--- src/rtl/data_mem_arbiter_pkg.sv ---
// Shared types and helpers for the data memory arbiter: FSM state encoding,
// access size and port index constants, and read-byte reassembly.
package mem_arb_pkg;

  typedef enum logic [0:0] {
    ARB       = 1'b0,
    DMA_BURST = 1'b1
  } arb_state_t;

  localparam logic SIZE_BYTE = 1'b0;
  localparam logic SIZE_HALF = 1'b1;

  localparam int unsigned PORT_CPU = 0;
  localparam int unsigned PORT_DMA = 1;

  // Rebuild the 16-bit read word from the two bank bytes. Byte reads are
  // zero-extended; the processor does its own sign extension.
  function automatic logic [15:0] assemble_rdata(input logic       half,
                                                 input logic       a0,
                                                 input logic [7:0] even_b,
                                                 input logic [7:0] odd_b);
    logic [15:0] word;
    word = 16'h0000;
    if (half == SIZE_HALF) begin
      if (a0) word = {even_b, odd_b};
      else    word = {odd_b, even_b};
    end else begin
      if (a0) word = {8'h00, odd_b};
      else    word = {8'h00, even_b};
    end
    return word;
  endfunction

endpackage

--- src/rtl/data_mem_arbiter_bank_steer.sv ---
// Byte-to-bank steering for one granted access: computes bank word addresses,
// write bytes and write enables, and reassembles read bytes from the registered
// read context.
module bank_steer #(
  parameter int unsigned ADDR_WIDTH = 17
) (
  input  logic                  en_i,
  input  logic                  we_i,
  input  logic                  half_i,
  input  logic [ADDR_WIDTH:0]   addr_i,
  input  logic [15:0]           wdata_i,
  output logic                  even_we_o,
  output logic                  odd_we_o,
  output logic [ADDR_WIDTH-1:0] even_addr_o,
  output logic [ADDR_WIDTH-1:0] odd_addr_o,
  output logic [7:0]            even_wdata_o,
  output logic [7:0]            odd_wdata_o,
  input  logic                  rd_half_i,
  input  logic                  rd_a0_i,
  input  logic [7:0]            even_rdata_i,
  input  logic [7:0]            odd_rdata_i,
  output logic [15:0]           rdata_o
);
  import mem_arb_pkg::*;

  localparam logic [ADDR_WIDTH-1:0] ADDR_ONE = {{(ADDR_WIDTH-1){1'b0}}, 1'b1};

  logic                  a0_s;
  logic                  even_touch_s;
  logic                  odd_touch_s;
  logic [ADDR_WIDTH-1:0] word_s;

  // Map the byte address onto the banks; an odd halfword spills its high
  // byte into the even bank at the next word, wrapping at the top.
  always_comb begin
    a0_s         = addr_i[0];
    word_s       = addr_i[ADDR_WIDTH:1];
    odd_addr_o   = word_s;
    even_addr_o  = word_s;
    even_wdata_o = 8'h00;
    odd_wdata_o  = 8'h00;
    if (a0_s) even_addr_o = word_s + ADDR_ONE;
    else      even_addr_o = word_s;
    even_touch_s = (half_i == SIZE_HALF) | ~a0_s;
    odd_touch_s  = (half_i == SIZE_HALF) | a0_s;
    case ({half_i, a0_s})
      2'b00: begin even_wdata_o = wdata_i[7:0];  odd_wdata_o = 8'h00;         end
      2'b01: begin even_wdata_o = 8'h00;         odd_wdata_o = wdata_i[7:0];  end
      2'b10: begin even_wdata_o = wdata_i[7:0];  odd_wdata_o = wdata_i[15:8]; end
      2'b11: begin even_wdata_o = wdata_i[15:8]; odd_wdata_o = wdata_i[7:0];  end
      default: begin even_wdata_o = 8'h00;       odd_wdata_o = 8'h00;         end
    endcase
    even_we_o = en_i & we_i & even_touch_s;
    odd_we_o  = en_i & we_i & odd_touch_s;
  end

  // Steer the bank read bytes back into a word using the captured context.
  always_comb begin
    rdata_o = assemble_rdata(rd_half_i, rd_a0_i, even_rdata_i, odd_rdata_i);
  end

endmodule

--- src/rtl/data_mem_arbiter.sv ---
// Two-port arbiter for the even/odd byte-banked data memory: round-robin
// between the processor and the DMA engine with a bounded DMA burst lock,
// byte/halfword steering and one-cycle read responses.
module data_mem_arbiter #(
  parameter int unsigned ADDR_WIDTH = 17,
  parameter int unsigned MAX_BURST  = 16
) (
  input  logic                  clk,
  input  logic                  reset,
  input  logic [1:0]            req_i,
  input  logic [1:0]            we_i,
  input  logic [1:0]            size_i,
  input  logic [ADDR_WIDTH:0]   addr0_i,
  input  logic [ADDR_WIDTH:0]   addr1_i,
  input  logic [15:0]           wdata0_i,
  input  logic [15:0]           wdata1_i,
  input  logic                  dma_lock_i,
  output logic [1:0]            gnt_o,
  output logic                  stall_cpu_o,
  output logic [1:0]            rvalid_o,
  output logic [15:0]           rdata_o,
  output logic                  even_we_o,
  output logic                  odd_we_o,
  output logic [ADDR_WIDTH-1:0] even_addr_o,
  output logic [ADDR_WIDTH-1:0] odd_addr_o,
  output logic [7:0]            even_wdata_o,
  output logic [7:0]            odd_wdata_o,
  input  logic [7:0]            even_rdata_i,
  input  logic [7:0]            odd_rdata_i
);
  import mem_arb_pkg::*;

  localparam int unsigned CNT_W = $clog2(MAX_BURST + 1);
  localparam logic [CNT_W-1:0] CNT_ZERO = {CNT_W{1'b0}};
  localparam logic [CNT_W-1:0] CNT_ONE  = CNT_W'(1);
  localparam logic [CNT_W-1:0] CNT_MAX  = CNT_W'(MAX_BURST);
  localparam logic [ADDR_WIDTH-1:0] ADDR_ZERO = {ADDR_WIDTH{1'b0}};

  arb_state_t            state_q, state_d;
  logic                  last_dma_q, last_dma_d;
  logic [CNT_W-1:0]      beat_cnt_q, beat_cnt_d;
  logic [1:0]            rvalid_q, rvalid_d;
  logic                  rd_half_q, rd_half_d;
  logic                  rd_a0_q, rd_a0_d;
  logic [ADDR_WIDTH-1:0] even_addr_q, even_addr_d;
  logic [ADDR_WIDTH-1:0] odd_addr_q, odd_addr_d;

  logic [1:0]            gnt_s;
  logic                  any_gnt_s;
  logic                  acc_we_s;
  logic                  acc_half_s;
  logic [ADDR_WIDTH:0]   acc_addr_s;
  logic [15:0]           acc_wdata_s;
  logic [ADDR_WIDTH-1:0] st_even_addr_s;
  logic [ADDR_WIDTH-1:0] st_odd_addr_s;
  logic [15:0]           rd_word_s;

  // Grant decision: round-robin on ties in ARB, DMA-only while a burst holds.
  always_comb begin
    gnt_s = 2'b00;
    if (reset) begin
      gnt_s = 2'b00;
    end else begin
      case (state_q)
        ARB: begin
          case (req_i)
            2'b01:   gnt_s = 2'b01;
            2'b10:   gnt_s = 2'b10;
            2'b11:   gnt_s = last_dma_q ? 2'b01 : 2'b10;
            default: gnt_s = 2'b00;
          endcase
        end
        DMA_BURST: gnt_s = req_i[PORT_DMA] ? 2'b10 : 2'b00;
        default:   gnt_s = 2'b00;
      endcase
    end
  end

  // Burst tracking: enter on a locked DMA grant, leave on unlock, idle DMA or cap.
  always_comb begin
    state_d    = state_q;
    last_dma_d = last_dma_q;
    beat_cnt_d = beat_cnt_q;
    case (state_q)
      ARB: begin
        if (gnt_s != 2'b00) last_dma_d = gnt_s[PORT_DMA];
        else                last_dma_d = last_dma_q;
        if (gnt_s[PORT_DMA] && dma_lock_i && (MAX_BURST > 1)) begin
          state_d    = DMA_BURST;
          beat_cnt_d = CNT_ONE;
        end else begin
          state_d    = ARB;
          beat_cnt_d = CNT_ZERO;
        end
      end
      DMA_BURST: begin
        last_dma_d = 1'b1;
        if (gnt_s[PORT_DMA]) begin
          beat_cnt_d = beat_cnt_q + CNT_ONE;
          if (!dma_lock_i || (beat_cnt_d == CNT_MAX)) begin
            state_d    = ARB;
            beat_cnt_d = CNT_ZERO;
          end else begin
            state_d = DMA_BURST;
          end
        end else begin
          state_d    = ARB;
          beat_cnt_d = CNT_ZERO;
        end
      end
      default: begin
        state_d    = ARB;
        beat_cnt_d = CNT_ZERO;
      end
    endcase
  end

  // Select the winning port's access fields.
  always_comb begin
    any_gnt_s = |gnt_s;
    if (gnt_s[PORT_DMA]) begin
      acc_addr_s  = addr1_i;
      acc_wdata_s = wdata1_i;
      acc_we_s    = we_i[PORT_DMA];
      acc_half_s  = size_i[PORT_DMA];
    end else begin
      acc_addr_s  = addr0_i;
      acc_wdata_s = wdata0_i;
      acc_we_s    = we_i[PORT_CPU];
      acc_half_s  = size_i[PORT_CPU];
    end
  end

  bank_steer #(
    .ADDR_WIDTH(ADDR_WIDTH)
  ) u_steer (
    .en_i         (any_gnt_s),
    .we_i         (acc_we_s),
    .half_i       (acc_half_s),
    .addr_i       (acc_addr_s),
    .wdata_i      (acc_wdata_s),
    .even_we_o    (even_we_o),
    .odd_we_o     (odd_we_o),
    .even_addr_o  (st_even_addr_s),
    .odd_addr_o   (st_odd_addr_s),
    .even_wdata_o (even_wdata_o),
    .odd_wdata_o  (odd_wdata_o),
    .rd_half_i    (rd_half_q),
    .rd_a0_i      (rd_a0_q),
    .even_rdata_i (even_rdata_i),
    .odd_rdata_i  (odd_rdata_i),
    .rdata_o      (rd_word_s)
  );

  // Hold bank addresses across idle cycles and capture the read context.
  always_comb begin
    rvalid_d = {gnt_s[PORT_DMA] & ~we_i[PORT_DMA], gnt_s[PORT_CPU] & ~we_i[PORT_CPU]};
    if (any_gnt_s) begin
      even_addr_d = st_even_addr_s;
      odd_addr_d  = st_odd_addr_s;
      rd_half_d   = acc_half_s;
      rd_a0_d     = acc_addr_s[0];
    end else begin
      even_addr_d = even_addr_q;
      odd_addr_d  = odd_addr_q;
      rd_half_d   = rd_half_q;
      rd_a0_d     = rd_a0_q;
    end
  end

  // Drive the externally visible outputs; reset forces them quiet.
  always_comb begin
    gnt_o       = gnt_s;
    stall_cpu_o = req_i[PORT_CPU] & ~gnt_s[PORT_CPU];
    if (reset) begin
      even_addr_o = ADDR_ZERO;
      odd_addr_o  = ADDR_ZERO;
      rvalid_o    = 2'b00;
      rdata_o     = 16'h0000;
    end else begin
      even_addr_o = even_addr_d;
      odd_addr_o  = odd_addr_d;
      rvalid_o    = rvalid_q;
      if (rvalid_q != 2'b00) rdata_o = rd_word_s;
      else                   rdata_o = 16'h0000;
    end
  end

  // State and read-context registers with synchronous reset.
  always_ff @(posedge clk) begin
    if (reset) begin
      state_q     <= ARB;
      last_dma_q  <= 1'b1;
      beat_cnt_q  <= CNT_ZERO;
      rvalid_q    <= 2'b00;
      rd_half_q   <= 1'b0;
      rd_a0_q     <= 1'b0;
      even_addr_q <= ADDR_ZERO;
      odd_addr_q  <= ADDR_ZERO;
    end else begin
      state_q     <= state_d;
      last_dma_q  <= last_dma_d;
      beat_cnt_q  <= beat_cnt_d;
      rvalid_q    <= rvalid_d;
      rd_half_q   <= rd_half_d;
      rd_a0_q     <= rd_a0_d;
      even_addr_q <= even_addr_d;
      odd_addr_q  <= odd_addr_d;
    end
  end

endmodule

--- config.mk ---
export PLATFORM = ihp-sg13g2
export DESIGN_NAME = data_mem_arbiter
export DESIGN_NICKNAME = d
export VERILOG_FILES = /design/src/rtl/data_mem_arbiter_pkg.sv /design/src/rtl/data_mem_arbiter_bank_steer.sv /design/src/rtl/data_mem_arbiter.sv
export SDC_FILE = /design/constraint.sdc
export NUM_CORES = 1
export LEC_CHECK = 0
export BUFFER_PORTS_ARGS = -buffer_cell sg13g2_buf_2
export CAP_MARGIN = 25
export CORE_MARGIN = 18
export CORE_UTILIZATION = 34
export CTS_BUF_LIST = sg13g2_buf_2 sg13g2_buf_4 sg13g2_buf_8
export DETAILED_ROUTE_END_ITERATION = 10
export GPL_ROUTABILITY_DRIVEN = 1
export HOLD_SLACK_MARGIN = 0.03
export PLACE_DENSITY = 0.62
export REMOVE_ABC_BUFFERS = 1
export SETUP_SLACK_MARGIN = 0.4
export SYNTH_ARGS = -nofsm -noshare
export SYNTH_HDL_FRONTEND = slang
export SYNTH_SLANG_ARGS = --single-unit
--- constraint.sdc ---
create_clock -name clk -period 1.5 [get_ports clk]
set_input_delay 0.15 -clock clk [delete_from_list [all_inputs] [get_ports clk]]
set_output_delay 0.15 -clock clk [all_outputs]
set_load 0.03 [all_outputs]
--- ihp-sg13g2_excerpts/config.mk ---
# From ihp-sg13g2/config.mk (excerpt)
# A value set with ?= is a default, which the design's own settings replace.
export DONT_USE_CELLS += \
sg13g2_lgcp_1 \
sg13g2_sighold \
sg13g2_slgcp_1 \
sg13g2_dfrbp_2
export CORE_MARGIN ?= 17.5
export PLACE_DENSITY ?= 0.65
export MIN_ROUTING_LAYER    ?= Metal2
export MAX_ROUTING_LAYER    ?= Metal5
--- ihp-sg13g2_excerpts/tech.lef ---
# From ihp-sg13g2/lef/sg13g2_tech.lef (excerpt)
LAYER Metal2
  TYPE ROUTING ;
  DIRECTION VERTICAL ;
  PITCH 0.48 ;
  WIDTH 0.20 ;
END Metal2
LAYER Metal3
  TYPE ROUTING ;
  DIRECTION HORIZONTAL ;
  PITCH 0.42 ;
  WIDTH 0.20 ;
END Metal3
LAYER Metal4
  TYPE ROUTING ;
  DIRECTION VERTICAL ;
  PITCH 0.48 ;
  WIDTH 0.20 ;
END Metal4
LAYER Metal5
  TYPE ROUTING ;
  DIRECTION HORIZONTAL ;
  PITCH 0.42 ;
  WIDTH 0.20 ;
END Metal5
# From ihp-sg13g2/lef/sg13g2_stdcell.lef (excerpt)
SITE CoreSite
  CLASS CORE ;
  SIZE 0.48 BY 3.78 ;
END CoreSite
--- ihp-sg13g2_excerpts/setRC.tcl ---
# From ihp-sg13g2/setRC.tcl (excerpt)
# kohm/um and pF/um, for estimates until the routed wires are extracted.
set_layer_rc -layer Metal2 -resistance 2.53519E-03 -capacitance 1.69121E-04
set_layer_rc -layer Metal3 -resistance 1.54329E-03 -capacitance 1.82832E-04
set_layer_rc -layer Metal4 -resistance 6.31424E-04 -capacitance 1.66454E-04
set_layer_rc -layer Metal5 -resistance 6.84051E-04 -capacitance 8.57431E-05
set_wire_rc -signal -resistance 2.07259E-03 -capacitance 1.73072E-04
set_wire_rc -clock -resistance 2.48603E-03 -capacitance 1.44812E-04
--- ihp-sg13g2_excerpts/cells.lib ---
/* Parts of the Liberty data used for synthesis and timing (excerpt, values as in the source). It
   holds, for a selection of cell families, the type with the most instances after synthesis of run
   1. Some cells of the worst setup path after synthesis of run 1 are included. Delay tables are
   given for some arcs of that path. Of an arc's conditions, only those that set its delay on the
   path are kept. Further tables are examples, with their first few index points only. Other cells,
   attributes and tables are omitted. */
/* ihp-sg13g2/lib/sg13g2_stdcell_typ_1p20V_25C.lib */
library (sg13g2_stdcell_typ_1p20V_25C) {
  delay_model : table_lookup;
  capacitive_load_unit (1,pf);
  leakage_power_unit : "1pW";
  time_unit : "1ns";
  voltage_unit : "1V";
  input_threshold_pct_fall : 50;
  input_threshold_pct_rise : 50;
  nom_temperature : 25;
  nom_voltage : 1.2;
  output_threshold_pct_fall : 50;
  output_threshold_pct_rise : 50;
  slew_lower_threshold_pct_fall : 20;
  slew_lower_threshold_pct_rise : 20;
  slew_upper_threshold_pct_fall : 80;
  slew_upper_threshold_pct_rise : 80;
  operating_conditions (sg13g2_stdcell_typ_1p20V_25C) {
    process : 1;
    temperature : 25;
    voltage : 1.2;
  }
  lu_table_template (TIMING_DELAY_7x7ds1) {
    variable_1 : input_net_transition;
    variable_2 : total_output_net_capacitance;
  }
  power_lut_template (passive_POWER_7x1ds1) {
    variable_1 : input_transition_time;
  }
  cell (sg13g2_a21oi_1) {
    area : 9.072;
    cell_leakage_power : 114.477;
    pin (Y) {
      direction : "output";
      function : "!((A1*A2)+B1)";
    }
    pin (A1) {
      direction : "input";
      capacitance : 0.00301392;
    }
    pin (A2) {
      direction : "input";
      capacitance : 0.00304949;
    }
    pin (B1) {
      direction : "input";
      capacitance : 0.00287829;
    }
  }
  cell (sg13g2_dfrbpq_1) {
    area : 48.9888;
    cell_leakage_power : 510.516;
    pin (Q) {
      direction : "output";
      function : "IQ";
    }
    pin (CLK) {
      direction : "input";
      capacitance : 0.00276968;
      internal_power () {
        rise_power (passive_POWER_7x1ds1) {
          index_1 ("0.0186, 0.0966, 0.174");
          values ( \
            "0.0110468, 0.0106605, 0.0106869" \
          );
        }
      }
    }
    pin (D) {
      direction : "input";
      capacitance : 0.00141962;
    }
    pin (RESET_B) {
      direction : "input";
      capacitance : 0.00508666;
    }
    ff (IQ,IQN) {
      clear : "RESET_B'";
      clocked_on : "CLK";
      next_state : "D";
    }
  }
  cell (sg13g2_mux2_1) {
    area : 18.144;
    cell_leakage_power : 246.339;
    pin (X) {
      direction : "output";
      function : "(!S*A0)+(S*A1)";
    }
    pin (A0) {
      direction : "input";
      capacitance : 0.00278055;
    }
    pin (A1) {
      direction : "input";
      capacitance : 0.00288461;
    }
    pin (S) {
      direction : "input";
      capacitance : 0.00505031;
    }
  }
  cell (sg13g2_nand2_1) {
    area : 7.2576;
    cell_leakage_power : 81.2456;
    pin (Y) {
      direction : "output";
      function : "!(A*B)";
    }
    pin (A) {
      direction : "input";
      capacitance : 0.00288593;
    }
    pin (B) {
      direction : "input";
      capacitance : 0.00297812;
    }
  }
  cell (sg13g2_nand2_2) {
    area : 10.8864;
    pin (Y) {
      direction : "output";
      function : "!(A*B)";
      timing () {
        related_pin : "B";
        timing_sense : negative_unate;
        timing_type : combinational;
        cell_fall (TIMING_DELAY_7x7ds1) {
          index_1 ("0.0186, 0.0966, 0.174, 0.3294, 0.6408, 1.263, 2.5074");
          index_2 ("0.001, 0.0468, 0.078, 0.1296, 0.216, 0.36, 0.6");
          values ( \
            "0.0335398, 0.133185, 0.199677, 0.309473, 0.493418, 0.799786, 1.31017", \
            "0.0573555, 0.170153, 0.237361, 0.347459, 0.53152, 0.838136, 1.34871", \
            "0.0707263, 0.201703, 0.271956, 0.383336, 0.567648, 0.874229, 1.38559", \
            "0.0874377, 0.253501, 0.332187, 0.450887, 0.638709, 0.946017, 1.45676", \
            "0.109149, 0.33448, 0.431088, 0.567201, 0.771483, 1.08904, 1.60204", \
            "0.141235, 0.454795, 0.580609, 0.752435, 0.993675, 1.34648, 1.8855", \
            "0.190172, 0.620193, 0.797667, 1.02807, 1.33693, 1.76615, 2.37824" \
          );
        }
      }
    }
    pin (A) {
      direction : "input";
      capacitance : 0.00559162;
    }
    pin (B) {
      direction : "input";
      capacitance : 0.00571313;
    }
  }
  cell (sg13g2_nor2_1) {
    area : 7.2576;
    cell_leakage_power : 82.9235;
    pin (Y) {
      direction : "output";
      function : "!(A+B)";
      timing () {
        related_pin : "B";
        timing_sense : negative_unate;
        timing_type : combinational;
        cell_fall (TIMING_DELAY_7x7ds1) {
          index_1 ("0.0186, 0.0966, 0.174, 0.3294, 0.6408, 1.263, 2.5074");
          index_2 ("0.001, 0.0234, 0.039, 0.0648, 0.108, 0.18, 0.3");
          values ( \
            "0.0219387, 0.0737406, 0.108211, 0.165142, 0.260506, 0.419373, 0.68405", \
            "0.0431965, 0.119781, 0.157191, 0.215366, 0.310773, 0.469518, 0.734276", \
            "0.0545436, 0.154157, 0.198188, 0.261703, 0.359724, 0.518755, 0.783124", \
            "0.0688692, 0.205559, 0.262306, 0.339533, 0.449556, 0.615191, 0.880689", \
            "0.0873237, 0.280785, 0.358076, 0.459941, 0.597672, 0.790102, 1.0737", \
            "0.10902, 0.384406, 0.495475, 0.63532, 0.822689, 1.06863, 1.40788", \
            "0.131103, 0.515321, 0.67762, 0.882984, 1.14255, 1.48329, 1.92656" \
          );
        }
      }
    }
    pin (A) {
      direction : "input";
      capacitance : 0.00304068;
    }
    pin (B) {
      direction : "input";
      capacitance : 0.00291906;
    }
  }
  cell (sg13g2_o21ai_1) {
    area : 9.072;
    pin (Y) {
      direction : "output";
      function : "!((A1+A2)*B1)";
      timing () {
        related_pin : "B1";
        timing_sense : negative_unate;
        timing_type : combinational;
        when : "(!A1 * A2)";
        cell_rise (TIMING_DELAY_7x7ds1) {
          index_1 ("0.0186, 0.0966, 0.174, 0.3294, 0.6408, 1.263, 2.5074");
          index_2 ("0.001, 0.0234, 0.039, 0.0648, 0.108, 0.18, 0.3");
          values ( \
            "0.0262113, 0.103863, 0.156151, 0.242507, 0.386914, 0.627693, 1.0289", \
            "0.049992, 0.147256, 0.200681, 0.287231, 0.43188, 0.672791, 1.0747", \
            "0.0625123, 0.18345, 0.241251, 0.329751, 0.474512, 0.715363, 1.11694", \
            "0.0802571, 0.241576, 0.311932, 0.411152, 0.56194, 0.803997, 1.20556", \
            "0.103777, 0.328262, 0.421662, 0.547293, 0.722422, 0.979961, 1.38616", \
            "0.13537, 0.446501, 0.576663, 0.744918, 0.972709, 1.28196, 1.72688", \
            "0.176977, 0.604649, 0.788552, 1.02673, 1.33513, 1.7471, 2.29607" \
          );
        }
      }
    }
    pin (A1) {
      direction : "input";
      capacitance : 0.00337155;
    }
    pin (A2) {
      direction : "input";
      capacitance : 0.0033406;
    }
    pin (B1) {
      direction : "input";
      capacitance : 0.00320963;
    }
  }
}
# The excerpt's cells in the synthesized netlist of run 1
synth_cells_by_type:
  columns: ["cell_type", "n", "area_um2"]
  rows:
  - ["nor2_1", 69, 500.8]
  - ["nand2_1", 62, 450.0]
  - ["dfrbpq_1", 45, 2204.5]
  - ["a21oi_1", 45, 408.2]
  - ["mux2_1", 34, 616.9]
  - ["o21ai_1", 22, 199.6]
  - ["nand2_2", 1, 10.9]
  - ["other types (28)", 149, 1614.7]
  - ["all cells", 427, 6005.6]

# Cell delays on the worst setup path before layout of run 1
# Ideal clock, no wire load.
synth_path_start:
  path_type: "reg2reg"
  launch_clk_at_ns: 0.0000
synth_path_arcs:
  columns: ["cell_type", "arc", "edges", "input_slew_ns", "fanout", "load_cap_pF", "arc_delay_ns"]
  rows:
  - ["dfrbpq_1", "CLK -> Q", "rise -> rise", 0.0000, 5, 0.0124, 0.1805]
  - ["nand3b_1", "A_N -> Y", "rise -> rise", 0.0610, 1, 0.0039, 0.0814]
  - ["buf_4", "A -> X", "rise -> rise", 0.0397, 7, 0.0224, 0.0998]
  - ["nand2_2", "B -> Y", "rise -> fall", 0.0403, 1, 0.0084, 0.0569]
  - ["buf_8", "A -> X", "fall -> fall", 0.0525, 7, 0.0366, 0.0918]
  - ["inv_4", "A -> Y", "fall -> rise", 0.0302, 3, 0.0177, 0.0318]
  - ["buf_8", "A -> X", "rise -> rise", 0.0276, 10, 0.0480, 0.0786]
  - ["buf_2", "A -> X", "rise -> rise", 0.0374, 10, 0.0638, 0.1593]
  - ["nand2_1", "B -> Y", "rise -> fall", 0.1384, 1, 0.0031, 0.0782]
  - ["o21ai_1", "B1 -> Y", "fall -> rise", 0.0444, 1, 0.0030, 0.0416]
  - ["nor2_1", "B -> Y", "rise -> fall", 0.0788, 1, 0.0028, 0.0441]
  - ["nor3_1", "C -> Y", "fall -> rise", 0.0411, 2, 0.0314, 0.3346]
synth_capture:
  arrival_ns: 1.2786
  required_time_ns: 1.2538
  slack_ns: -0.0248

==> flow_summary.html, run 1 <==
<table>
<tr><th>Metric</th><th>Value</th></tr>
<tr><th colspan="2">Finish</th></tr>
<tr><td>Summed area of non-filler cells in the final layout</td><td>10,410 µm²</td></tr>
<tr><td>Final-layout fill cell count</td><td>891</td></tr>
<tr><td>Layout overhead on the synthesized area</td><td>73.38%</td></tr>
<tr><td>Antenna diodes</td><td>0</td></tr>
<tr><td>Net count, final</td><td>827</td></tr>
<tr><td>Fraction of final layout cells sized beyond drive strength 1</td><td>0.4735</td></tr>
<tr><th colspan="2">Detailed routing</th></tr>
<tr><td>Number of design-rule violations left by the first detailed-router iteration</td><td>245</td></tr>
<tr><td>Detailed Route WL</td><td>18,730 µm</td></tr>
<tr><td>Post-route ant nets</td><td>0</td></tr>
<tr><td>Avg WL per Cell</td><td>25.48 µm</td></tr>
<tr><td>Remaining design rule violation count</td><td>0</td></tr>
<tr><td>Number of vias after detailed routing</td><td>3,939</td></tr>
<tr><td>Drt via density</td><td>5.359</td></tr>
<tr><td>Pre-antenna DRT Iters</td><td>4</td></tr>
<tr><th colspan="2">CTS</th></tr>
<tr><td>Depth of the CTS H-tree</td><td>3</td></tr>
<tr><td>TritonCTS clock tree</td><td>built</td></tr>
<tr><td>Number of buffers added by the clock tree synthesis step</td><td>9</td></tr>
<tr><td>Clock Sink Count</td><td>45</td></tr>
<tr><td>Clock transition at the register clock pins on the worst setup and hold paths after CTS</td><td>0.05 ns</td></tr>
<tr><td>Number of buffers on the longest clock path</td><td>2</td></tr>
<tr><td>Clock latency at the later pin of the worst-skew pair</td><td>0.23 ns</td></tr>
<tr><td>Cell chosen for the clock root</td><td>buf_4</td></tr>
<tr><th colspan="2">Timing</th></tr>
<tr><td>Maximum clock frequency</td><td>584.9 MHz</td></tr>
<tr><td>Unrepaired setup endpoints after global routing</td><td>true</td></tr>
<tr><td>Slew Limit Fails</td><td>0</td></tr>
<tr><td>Setup WS post-layout</td><td>-0.2096 ns</td></tr>
<tr><td>Tcrit/Tclk final</td><td>1.140</td></tr>
<tr><td>Clock skew</td><td>0.004567 ns</td></tr>
<tr><td># setup viols final</td><td>36</td></tr>
<tr><td>Count of endpoints failing hold in the final timing report</td><td>0</td></tr>
<tr><td>Worst slew margin relative to its limit</td><td>0.8855</td></tr>
<tr><td>Final Critical Period</td><td>1.710 ns</td></tr>
<tr><td>Pin slew with the least headroom to its limit</td><td>0.2872 ns</td></tr>
<tr><td>Post-Route Hold Slack</td><td>0.1402 ns</td></tr>
<tr><td>Pins over their fanout limit</td><td>0</td></tr>
<tr><th colspan="2">Global route</th></tr>
<tr><td>Antenna violations before repair</td><td>0</td></tr>
<tr><td>Pin count of the biggest net entering global routing</td><td>9</td></tr>
<tr><td>Global-route total usage across every layer</td><td>0.07934</td></tr>
<tr><td>Number of global-route vias before repair</td><td>3,648</td></tr>
<tr><td>Wire length of the first global-routing pass</td><td>25,420 µm</td></tr>
<tr><td>Sum of overflow across all layers after global routing</td><td>0</td></tr>
<tr><th colspan="2">Yosys</th></tr>
<tr><td>Cell area after synthesis</td><td>6006 µm²</td></tr>
<tr><td>Mean instance size in the synthesized netlist</td><td>14.06 µm²</td></tr>
<tr><td>Yosys top cell by area</td><td>dfrbpq_1</td></tr>
<tr><td>Largest cells by area after synthesis</td><td>dfrbpq_1, mux2_1, nor2_1, nand2_1, a21oi_1</td></tr>
<tr><td>Top-area cell type share of the netlist area</td><td>0.3671</td></tr>
<tr><td>Post-Syn Instances</td><td>427</td></tr>
<tr><td>Total number of yosys warnings</td><td>1</td></tr>
<tr><td>Count of unique library cells instantiated by Yosys</td><td>35</td></tr>
<tr><td>Register area share after synthesis</td><td>0.3671</td></tr>
<tr><td>Number of storage elements in the synthesis netlist</td><td>45</td></tr>
<tr><th colspan="2">Worst setup path</th></tr>
<tr><td>Library cell contributing the largest single delay on the critical path</td><td>dfrbpq_1</td></tr>
<tr><td>Arr. time, crit path</td><td>1.56 ns</td></tr>
<tr><td>Number of buffers and inverters on the critical path</td><td>5</td></tr>
<tr><td>CP Data Required Time</td><td>1.35 ns</td></tr>
<tr><td>Critical Setup Path Class</td><td>flip-flop to output port</td></tr>
<tr><td>Maximum single-stage delay on the critical path</td><td>0.19 ns</td></tr>
<tr><td>Worst Setup Start Kind</td><td>flip-flop</td></tr>
<tr><td>Crit. End Element</td><td>output port</td></tr>
<tr><td>Series of cell instances along the critical path</td><td>nand3b_1 -&gt; buf_4 -&gt; nand2_2 -&gt; buf_8 -&gt; buf_16 -&gt; mux2_1 -&gt; buf_1 -&gt; a21oi_2 -&gt; xnor2_1 -&gt; o21ai_1 -&gt; buf_2</td></tr>
<tr><td>Critical path fanouts, max</td><td>5</td></tr>
<tr><td>Cell type group with the largest total delay on the critical path</td><td>buffers and inverters</td></tr>
<tr><th colspan="2">Die</th></tr>
<tr><td>Die span in x</td><td>168.9 µm</td></tr>
<tr><td>Floorplan die area</td><td>28,530 µm²</td></tr>
<tr><td>Number of tapcells</td><td>0</td></tr>
<tr><td>IO Count</td><td>166</td></tr>
<tr><td>Initial Util</td><td>0.3527</td></tr>
<tr><td>Core Footprint</td><td>17,030 µm²</td></tr>
<tr><td>Chip Height</td><td>168.9 µm</td></tr>
<tr><td>Row cnt</td><td>34</td></tr>
<tr><th colspan="2">Power</th></tr>
<tr><td>VDD IR max</td><td>3.895 mV</td></tr>
<tr><td>Power density of the placed cells</td><td>321.0 nW/µm²</td></tr>
<tr><td>Switching part of the total power</td><td>0.2519</td></tr>
<tr><td>Share of power burned in combinational logic</td><td>0.330</td></tr>
<tr><td>Sequential cell fraction of total power</td><td>0.517</td></tr>
<tr><td>Tot Pwr</td><td>3343 µW</td></tr>
<tr><td>Internal power</td><td>2500 µW</td></tr>
<tr><td>Switching power</td><td>842.0 µW</td></tr>
<tr><td>Share of total power in the clock network</td><td>0.153</td></tr>
<tr><td>Cell leakage power</td><td>0.5130 µW</td></tr>
<tr><th colspan="2">Place</th></tr>
<tr><td>Cell area after placement</td><td>7943 µm²</td></tr>
<tr><td>Final Wtd Congestion</td><td>0.5140</td></tr>
<tr><td>Number of I/O port buffers</td><td>165</td></tr>
<tr><td>HPWL after detailed placement</td><td>14,020 µm</td></tr>
<tr><th colspan="2">Hold path</th></tr>
<tr><td>HP Class</td><td>input pin to flip-flop</td></tr>
<tr><th colspan="2">Status</th></tr>
<tr><td>Violated checks</td><td>negative setup slack</td></tr>
<tr><td>Outcome</td><td>finished with violations</td></tr>
<tr><th colspan="2">Flow run</th></tr>
<tr><td>MaxCap Viol Count</td><td>0</td></tr>
</table>
## per-stage QoR
| step | setup WS, ns | setup TNS, ns | instances | util |
|---|---|---|---|---|
| finish | -0.2096 | -4.219 | 735 | 0.6116 |
| global route | -0.3240 | -9.619 | 735 | 0.6116 |
| CTS | -0.1473 | -3.818 | 694 | 0.5276 |
| detailed placement | -0.08509 | -1.409 | 656 | 0.4665 |
| global placement | -0.04153 | -0.2022 | 656 | 0.4665 |
| floorplan | -0.7186 | -14.16 | 440 | - |
## worst reg2reg max path, stage by stage (launching register included)
cell	delay, ns
dfrbpq_1	0.19
nand3b_1	0.07
buf_4	0.11
nand2_2	0.09
buf_8	0.11
buf_16	0.07
a21oi_2	0.15
nor3_2	0.09
nand2b_1	0.09
o21ai_1	0.11
buf_1	0.09
buf_1	0.06
buf_1	0.06
buf_1	0.06
buf_1	0.06
buf_1	0.06
## registers in the layout (all words and copies together), names as in the netlist
name	count
state_q	1
rd_a0_q	1
rvalid_q	2
last_dma_q	1
even_addr_q	17
odd_addr_q	17
rd_half_q	1
beat_cnt_q	5
## logic make-up after synthesis
family | after synthesis | synth area share
AOI/OAI and AO/OA | 73 | 0.1139
xor gates and xnor gates | 19 | 0.04592
buffers and inverters | 37 | 0.06314
DFF | 45 | 0.3671
muxes | 36 | 0.1094
other | 1 | 0.001208
and+or+nand+nor | 216 | 0.2994
## routing by layer
metal / track usage / wire [µm] / vias to the layer above
Metal1: - / - / 2040
Metal2: 0.2210 / 11140 / 1764
Metal3: 0.1073 / 6577 / 131
Metal4: 0.003201 / 980 / 4
Metal5: 0 / 37 / -
## synth_stat cells
| cell type | n |
|---|---|
| inv_1 | 5 |
| tiehi | 1 |
| nand3_1 | 17 |
| nand2_1 | 62 |
| nor3_1 | 21 |
| and2_1 | 1 |
| a21oi_1 | 45 |
| nor4_2 | 1 |
| nor2_1 | 69 |
| nand4_1 | 4 |
| a21oi_2 | 1 |
| a221oi_1 | 1 |
| a21o_1 | 2 |
| o21ai_1 | 22 |
| buf_8 | 5 |
| and3_1 | 5 |
| buf_1 | 16 |
| or4_1 | 1 |
| xor2_1 | 7 |
| nand3b_1 | 2 |
| nor3_2 | 2 |
| mux2_1 | 34 |
| nor2b_1 | 22 |
| and4_1 | 1 |
| or2_1 | 4 |
| nand2_2 | 1 |
| nor2b_2 | 1 |
| xnor2_1 | 12 |
| buf_2 | 7 |
| nand2b_1 | 2 |
| a22oi_1 | 2 |
| dfrbpq_1 | 45 |
| inv_4 | 1 |
| buf_4 | 3 |
| mux2_2 | 2 |
## cells in the final DEF (no fill, tap or decap), drive strengths merged, types with 22 or more instances in the layout
master / count
nand2: 63
dfrbpq: 45
tiehi: 45
a21oi: 46
buf: 290
o21ai: 22
nor2: 69
mux2: 36
nor2b: 23
nor3: 23
## final timing paths
path	start	cells past startpoint	end	slack (ns)
setup / recovery	state_q	11	even_addr_o[15]	-0.21
hold / removal	dma_lock_i	3	beat_cnt_q[0]	0.14
setup reg to reg	state_q	15	even_addr_q[9]	-0.09
hold reg to reg	beat_cnt_q[4]	2	beat_cnt_q[4]	0.30
## layout make-up
cell class / count / area, µm² / share of cell area
Multi-Input combinational cell: 344 / 3921 / 0.3765
Timing Repair Buffer: 283 / 3772 / 0.3623
Sequential cell: 45 / 2206 / 0.2119
Tie cell: 45 / 326.6 / 0.03136
Clock buffer: 9 / 130.6 / 0.01255
Inverter: 6 / 39.92 / 0.003833
Clock inverter: 3 / 16.33 / 0.001568
## power by group through the flow
stage / logic [µW] / clock network (µW) / registers (µW)
after floorplan: 417 / 0 / 1750
after global routing: 1180 / 577 / 1730
after detailed placement: 740 / 0 / 1750
final: 1100 / 512 / 1730
after global placement: 729 / 0 / 1750
after CTS: 876 / 530 / 1730
## what timing repair did
item                                   in CTS  in global routing
resized for setup                         103                168
setup endpoints to repair                 113                111
setup buffers                              24                 41
pin swaps                                  19                 69
hold buffers                                2                  0
endpoints found under the hold margin       2                  0
Power figures use the tool's default switching activity.
==> run 2: changes to the inputs <==
--- a/config.mk
+++ b/config.mk
@@ -9,13 +9,14 @@
 export CAP_MARGIN = 25
 export CORE_MARGIN = 18
 export CORE_UTILIZATION = 34
-export CTS_BUF_LIST = sg13g2_buf_2 sg13g2_buf_4 sg13g2_buf_8
+export CTS_BUF_LIST = sg13g2_buf_4 sg13g2_buf_8 sg13g2_buf_16
 export DETAILED_ROUTE_END_ITERATION = 10
 export GPL_ROUTABILITY_DRIVEN = 1
 export HOLD_SLACK_MARGIN = 0.03
-export PLACE_DENSITY = 0.62
+export PLACE_DENSITY = 0.63
 export REMOVE_ABC_BUFFERS = 1
 export SETUP_SLACK_MARGIN = 0.4
 export SYNTH_ARGS = -nofsm -noshare
 export SYNTH_HDL_FRONTEND = slang
+export SYNTH_HIERARCHICAL = 1
 export SYNTH_SLANG_ARGS = --single-unit
==> constraint.sdc (replaced) <==
create_clock -name clk -period 1.5 [get_ports clk]
set_input_delay 0.075 -clock clk [delete_from_list [all_inputs] [get_ports clk]]
set_output_delay 0.075 -clock clk [all_outputs]
set_load 0.03 [all_outputs]
==> flow_summary.html, run 2 <==
<table>
<tr><th>Metric</th><th>Value</th></tr>
<tr><th colspan="2">Yosys</th></tr>
<tr><td>Largest cells by area after synthesis</td><td>dfrbpq_1, mux2_1, nand2_1, a21oi_1, xnor2_1</td></tr>
<tr><td>Register area share after synthesis</td><td>0.3760 (+0.008970)</td></tr>
<tr><td>Mean instance size in the synthesized netlist</td><td>14.84 µm² (+5.5%)</td></tr>
<tr><td>Most common cell in the netlist</td><td>nand2_1</td></tr>
<tr><td>Total number of yosys warnings</td><td>4 (+3)</td></tr>
<tr><td>Number of storage elements in the synthesis netlist</td><td>45 (unchanged)</td></tr>
<tr><td>Count of unique library cells instantiated by Yosys</td><td>31 (-11%)</td></tr>
<tr><td>Top post-synthesis cells by count</td><td>nand2_1, mux2_1, dfrbpq_1</td></tr>
<tr><td>Most instantiated flip-flop cell in the synthesis netlist</td><td>dfrbpq_1</td></tr>
<tr><td>Top-area cell type share of the netlist area</td><td>0.3760 (+0.008970)</td></tr>
<tr><td>Yosys top cell by area</td><td>dfrbpq_1</td></tr>
<tr><td>Cell area after synthesis</td><td>5862 µm² (-2.4%)</td></tr>
<tr><td>Post-Syn Instances</td><td>395 (-7.5%)</td></tr>
<tr><th colspan="2">Worst setup path</th></tr>
<tr><td>Crit. End Element</td><td>output port</td></tr>
<tr><td>CP Data Required Time</td><td>1.42 ns (+0.07 ns)</td></tr>
<tr><td>Critical Setup Path Class</td><td>flip-flop to output port</td></tr>
<tr><td>Arr. time, crit path</td><td>1.84 ns (+0.28 ns)</td></tr>
<tr><td>Worst Setup Start Kind</td><td>flip-flop</td></tr>
<tr><td>Critical path fanouts, max</td><td>4 (-1)</td></tr>
<tr><th colspan="2">CTS</th></tr>
<tr><td>TritonCTS clock tree</td><td>built</td></tr>
<tr><td>Number of buffers added by the clock tree synthesis step</td><td>9 (unchanged)</td></tr>
<tr><td>Clock Sink Count</td><td>45 (unchanged)</td></tr>
<tr><td>Depth of the CTS H-tree</td><td>3 (unchanged)</td></tr>
<tr><td>Clock latency at the later pin of the worst-skew pair</td><td>0.23 ns (about the same)</td></tr>
<tr><td>Number of buffers on the longest clock path</td><td>2 (unchanged)</td></tr>
<tr><td>Clock transition at the register clock pins on the worst setup and hold paths after CTS</td><td>0.04 ns (about the same)</td></tr>
<tr><td>Cell chosen for the clock root</td><td>buf_4</td></tr>
<tr><th colspan="2">Status</th></tr>
<tr><td>Outcome</td><td>finished with violations</td></tr>
<tr><td>Violated checks</td><td>negative setup slack</td></tr>
<tr><th colspan="2">Place</th></tr>
<tr><td>Cell area after placement</td><td>7826 µm² (-1.5%)</td></tr>
<tr><td>HPWL after detailed placement</td><td>13,160 µm (-6.1%)</td></tr>
<tr><td>Final Wtd Congestion</td><td>0.5778 (+12%)</td></tr>
<tr><td>Worst-case setup slack after placement</td><td>-0.1970 ns (-0.1119 ns)</td></tr>
<tr><td>Number of I/O port buffers</td><td>165 (unchanged)</td></tr>
<tr><th colspan="2">Global route</th></tr>
<tr><td>GRT Max-Usage Layer</td><td>Metal2</td></tr>
<tr><td>Number of global-route vias before repair</td><td>3,587 (-1.7%)</td></tr>
<tr><td>Antenna violations before repair</td><td>0 (unchanged)</td></tr>
<tr><td>Global-route total usage across every layer</td><td>0.07531 (-0.004036)</td></tr>
<tr><td>Pin count of the biggest net entering global routing</td><td>9 (unchanged)</td></tr>
<tr><td>Wire length of the first global-routing pass</td><td>23,910 µm (-5.9%)</td></tr>
<tr><td>Metal3 usage in global routing</td><td>0.1086 (+0.001244)</td></tr>
<tr><td>Metal4 track demand over resource in global routing</td><td>0 (-0.003201)</td></tr>
<tr><td>Sum of overflow across all layers after global routing</td><td>0 (unchanged)</td></tr>
<tr><td>Metal2 Use GR</td><td>0.2046 (-0.01643)</td></tr>
<tr><th colspan="2">Timing</th></tr>
<tr><td>Worst slew margin relative to its limit</td><td>0.9037 (+0.01827)</td></tr>
<tr><td>Final Critical Period</td><td>1.917 ns (+0.2078 ns)</td></tr>
<tr><td>Unrepaired setup endpoints after global routing</td><td>true</td></tr>
<tr><td>Slew Limit Fails</td><td>0 (unchanged)</td></tr>
<tr><td>Maximum clock frequency</td><td>521.5 MHz (-11%)</td></tr>
<tr><td>Clock skew</td><td>0.003467 ns (-0.001099 ns)</td></tr>
<tr><td>Setup WS post-layout</td><td>-0.4174 ns (-0.2078 ns)</td></tr>
<tr><td>Pin slew with the least headroom to its limit</td><td>0.2414 ns (-0.04582 ns)</td></tr>
<tr><td># setup viols final</td><td>52 (+44%)</td></tr>
<tr><td>Tcrit/Tclk final</td><td>1.278 (+0.1385)</td></tr>
<tr><td>Count of endpoints failing hold in the final timing report</td><td>0 (unchanged)</td></tr>
<tr><td>Pins over their fanout limit</td><td>0 (unchanged)</td></tr>
<tr><td>Summed negative setup slack over all endpoints</td><td>-12.83 ns (-8.608 ns)</td></tr>
<tr><th colspan="2">Finish</th></tr>
<tr><td>Fraction of final layout cells sized beyond drive strength 1</td><td>0.4269 (-0.04657)</td></tr>
<tr><td>Final-layout fill cell count</td><td>923 (+3.6%)</td></tr>
<tr><td>Area of the multi-input gates</td><td>3398 µm² (-13%)</td></tr>
<tr><td>Most common library cell in the layout ignoring fill and taps</td><td>buf_2</td></tr>
<tr><td>Leading cell types in the layout, fill and taps excluded</td><td>buf_2, nand2_1, buf_1, mux2_1, tiehi</td></tr>
<tr><td>Net count, final</td><td>776 (-6.2%)</td></tr>
<tr><td>Top flop regs</td><td>even_addr_q x17, odd_addr_q x17, beat_cnt_q x5</td></tr>
<tr><td>Final core occ</td><td>0.5678 (-0.04381)</td></tr>
<tr><td>Register area</td><td>2206 µm² (unchanged)</td></tr>
<tr><td>Summed area of non-filler cells in the final layout</td><td>9562 µm² (-8.2%)</td></tr>
<tr><td>Layout overhead on the synthesized area</td><td>63.11%</td></tr>
<tr><td>Antenna diodes</td><td>0 (unchanged)</td></tr>
<tr><th colspan="2">Detailed routing</th></tr>
<tr><td>Avg WL per Cell</td><td>24.86 µm (-2.5%)</td></tr>
<tr><td>Number of vias after detailed routing</td><td>3,547 (-10%)</td></tr>
<tr><td>Drt via density</td><td>5.186 (-3.2%)</td></tr>
<tr><td>Remaining design rule violation count</td><td>0 (unchanged)</td></tr>
<tr><td>Post-route ant nets</td><td>0 (unchanged)</td></tr>
<tr><td>Number of design-rule violations left by the first detailed-router iteration</td><td>174 (-29%)</td></tr>
<tr><td>Detailed Route WL</td><td>17,000 µm (-9.2%)</td></tr>
<tr><td>Pre-antenna DRT Iters</td><td>4 (unchanged)</td></tr>
<tr><th colspan="2">Die</th></tr>
<tr><td>Die span in x</td><td>167.3 µm (-0.94%)</td></tr>
<tr><td>Number of tapcells</td><td>0 (unchanged)</td></tr>
<tr><td>Row cnt</td><td>34 (unchanged)</td></tr>
<tr><td>Initial Util</td><td>0.3481 (-0.004635)</td></tr>
<tr><td>IO Count</td><td>166 (unchanged)</td></tr>
<tr><td>Core Footprint</td><td>16,840 µm² (-1.1%)</td></tr>
<tr><td>Floorplan die area</td><td>27,990 µm² (-1.9%)</td></tr>
<tr><td>Chip Height</td><td>167.3 µm (-0.94%)</td></tr>
<tr><th colspan="2">Power</th></tr>
<tr><td>Power density of the placed cells</td><td>333.5 nW/µm² (+3.9%)</td></tr>
<tr><td>VDD IR max</td><td>8.952 mV (+130%)</td></tr>
<tr><td>Tot Pwr</td><td>3189 µW (-4.6%)</td></tr>
<tr><td>Cell leakage power</td><td>0.5406 µW (+5.4%)</td></tr>
<tr><th colspan="2">Hold path</th></tr>
<tr><td>HP Class</td><td>input pin to flip-flop</td></tr>
<tr><th colspan="2">Flow run</th></tr>
<tr><td>MaxCap Viol Count</td><td>0 (unchanged)</td></tr>
</table>
run 2: cell types whose count changed after synthesis, sizes merged, moves of 14 or more:
cell,delta
and2,+23
nor2b,-16
nor2,-59
nand2,+42
nor3,-20
mux2,+14
run 2: kinds of logic (layout without fill, tap and decap cells):
logic type | count (synthesis) | after routing | synth area share
and+or+nand+nor | 167 | 167 | 0.2337
muxes | 50 | 50 | 0.1548
other | 1 | 45 | 0.001238
xor gates and xnor gates | 20 | 20 | 0.04952
buffers and inverters | 51 | 296 | 0.08759
DFF | 45 | 45 | 0.3760
AOI/OAI and AO/OA | 61 | 61 | 0.09718
run 2: path summary, 6_finish.rpt:
| kind | from | endpoint | slack, ns | depth (start not counted) |
|---|---|---|---|---|
| setup / recovery | state_q | even_addr_o[10] | -0.42 | 13 |
| hold / removal | size_i[0] | rd_half_q | 0.04 | 3 |
| setup reg to reg | state_q | even_addr_q[12] | -0.21 | 13 |
| hold reg to reg | beat_cnt_q[4] | beat_cnt_q[4] | 0.29 | 2 |
run 2: critical path, stage by stage (launching register included):
cell	delay (ns)
dfrbpq_1	0.18
nand3b_1	0.12
nand2_2	0.11
buf_1	0.11
nand2_2	0.06
o21ai_1	0.07
nand4_1	0.13
buf_4	0.12
nor4_2	0.20
buf_1	0.12
xor2_1	0.10
nand2_1	0.06
a21oi_1	0.10
buf_2	0.15
run 2: final cells by class:
cell class,count,share of cell area
flip-flops and latches,45,0.2307
clock buffers,9,0.01366
inverters,12,0.01176
repair buffers,272,0.3526
clock inverters,3,0.001708
tie cells,45,0.03416
multi-input cells,298,0.3554
run 2: layer usage:
layer | wire (µm) | share of wire
Metal3 | 6571 | 0.39
Metal4 | 220 | 0.013
Metal5 | 0 | 0
Metal2 | 10210 | 0.60
run 2: report_power, final:
group / internal, µW / switching, µW
Sequential: 1700 / 12.2
Combinational: 503 / 478
Clock: 227 / 271
Total: 2430 / 762
run 2: repair_timing:
action                     CTS  global route
hold endpoints to repair     4             0
setup buffers               20            14
hold buffers                 3             0
pin swaps                   30            25
cloned                       0             0
setup endpoints to repair  105           103
resized for setup          133            65
run 2: stage by stage:
step                      cells  hold slack, ns
after floorplan             400          0.1278
after global placement      635          0.1953
after detailed placement    635          0.1976
after CTS                   670         0.03360
after global routing        684         0.05448
final                       684         0.04486
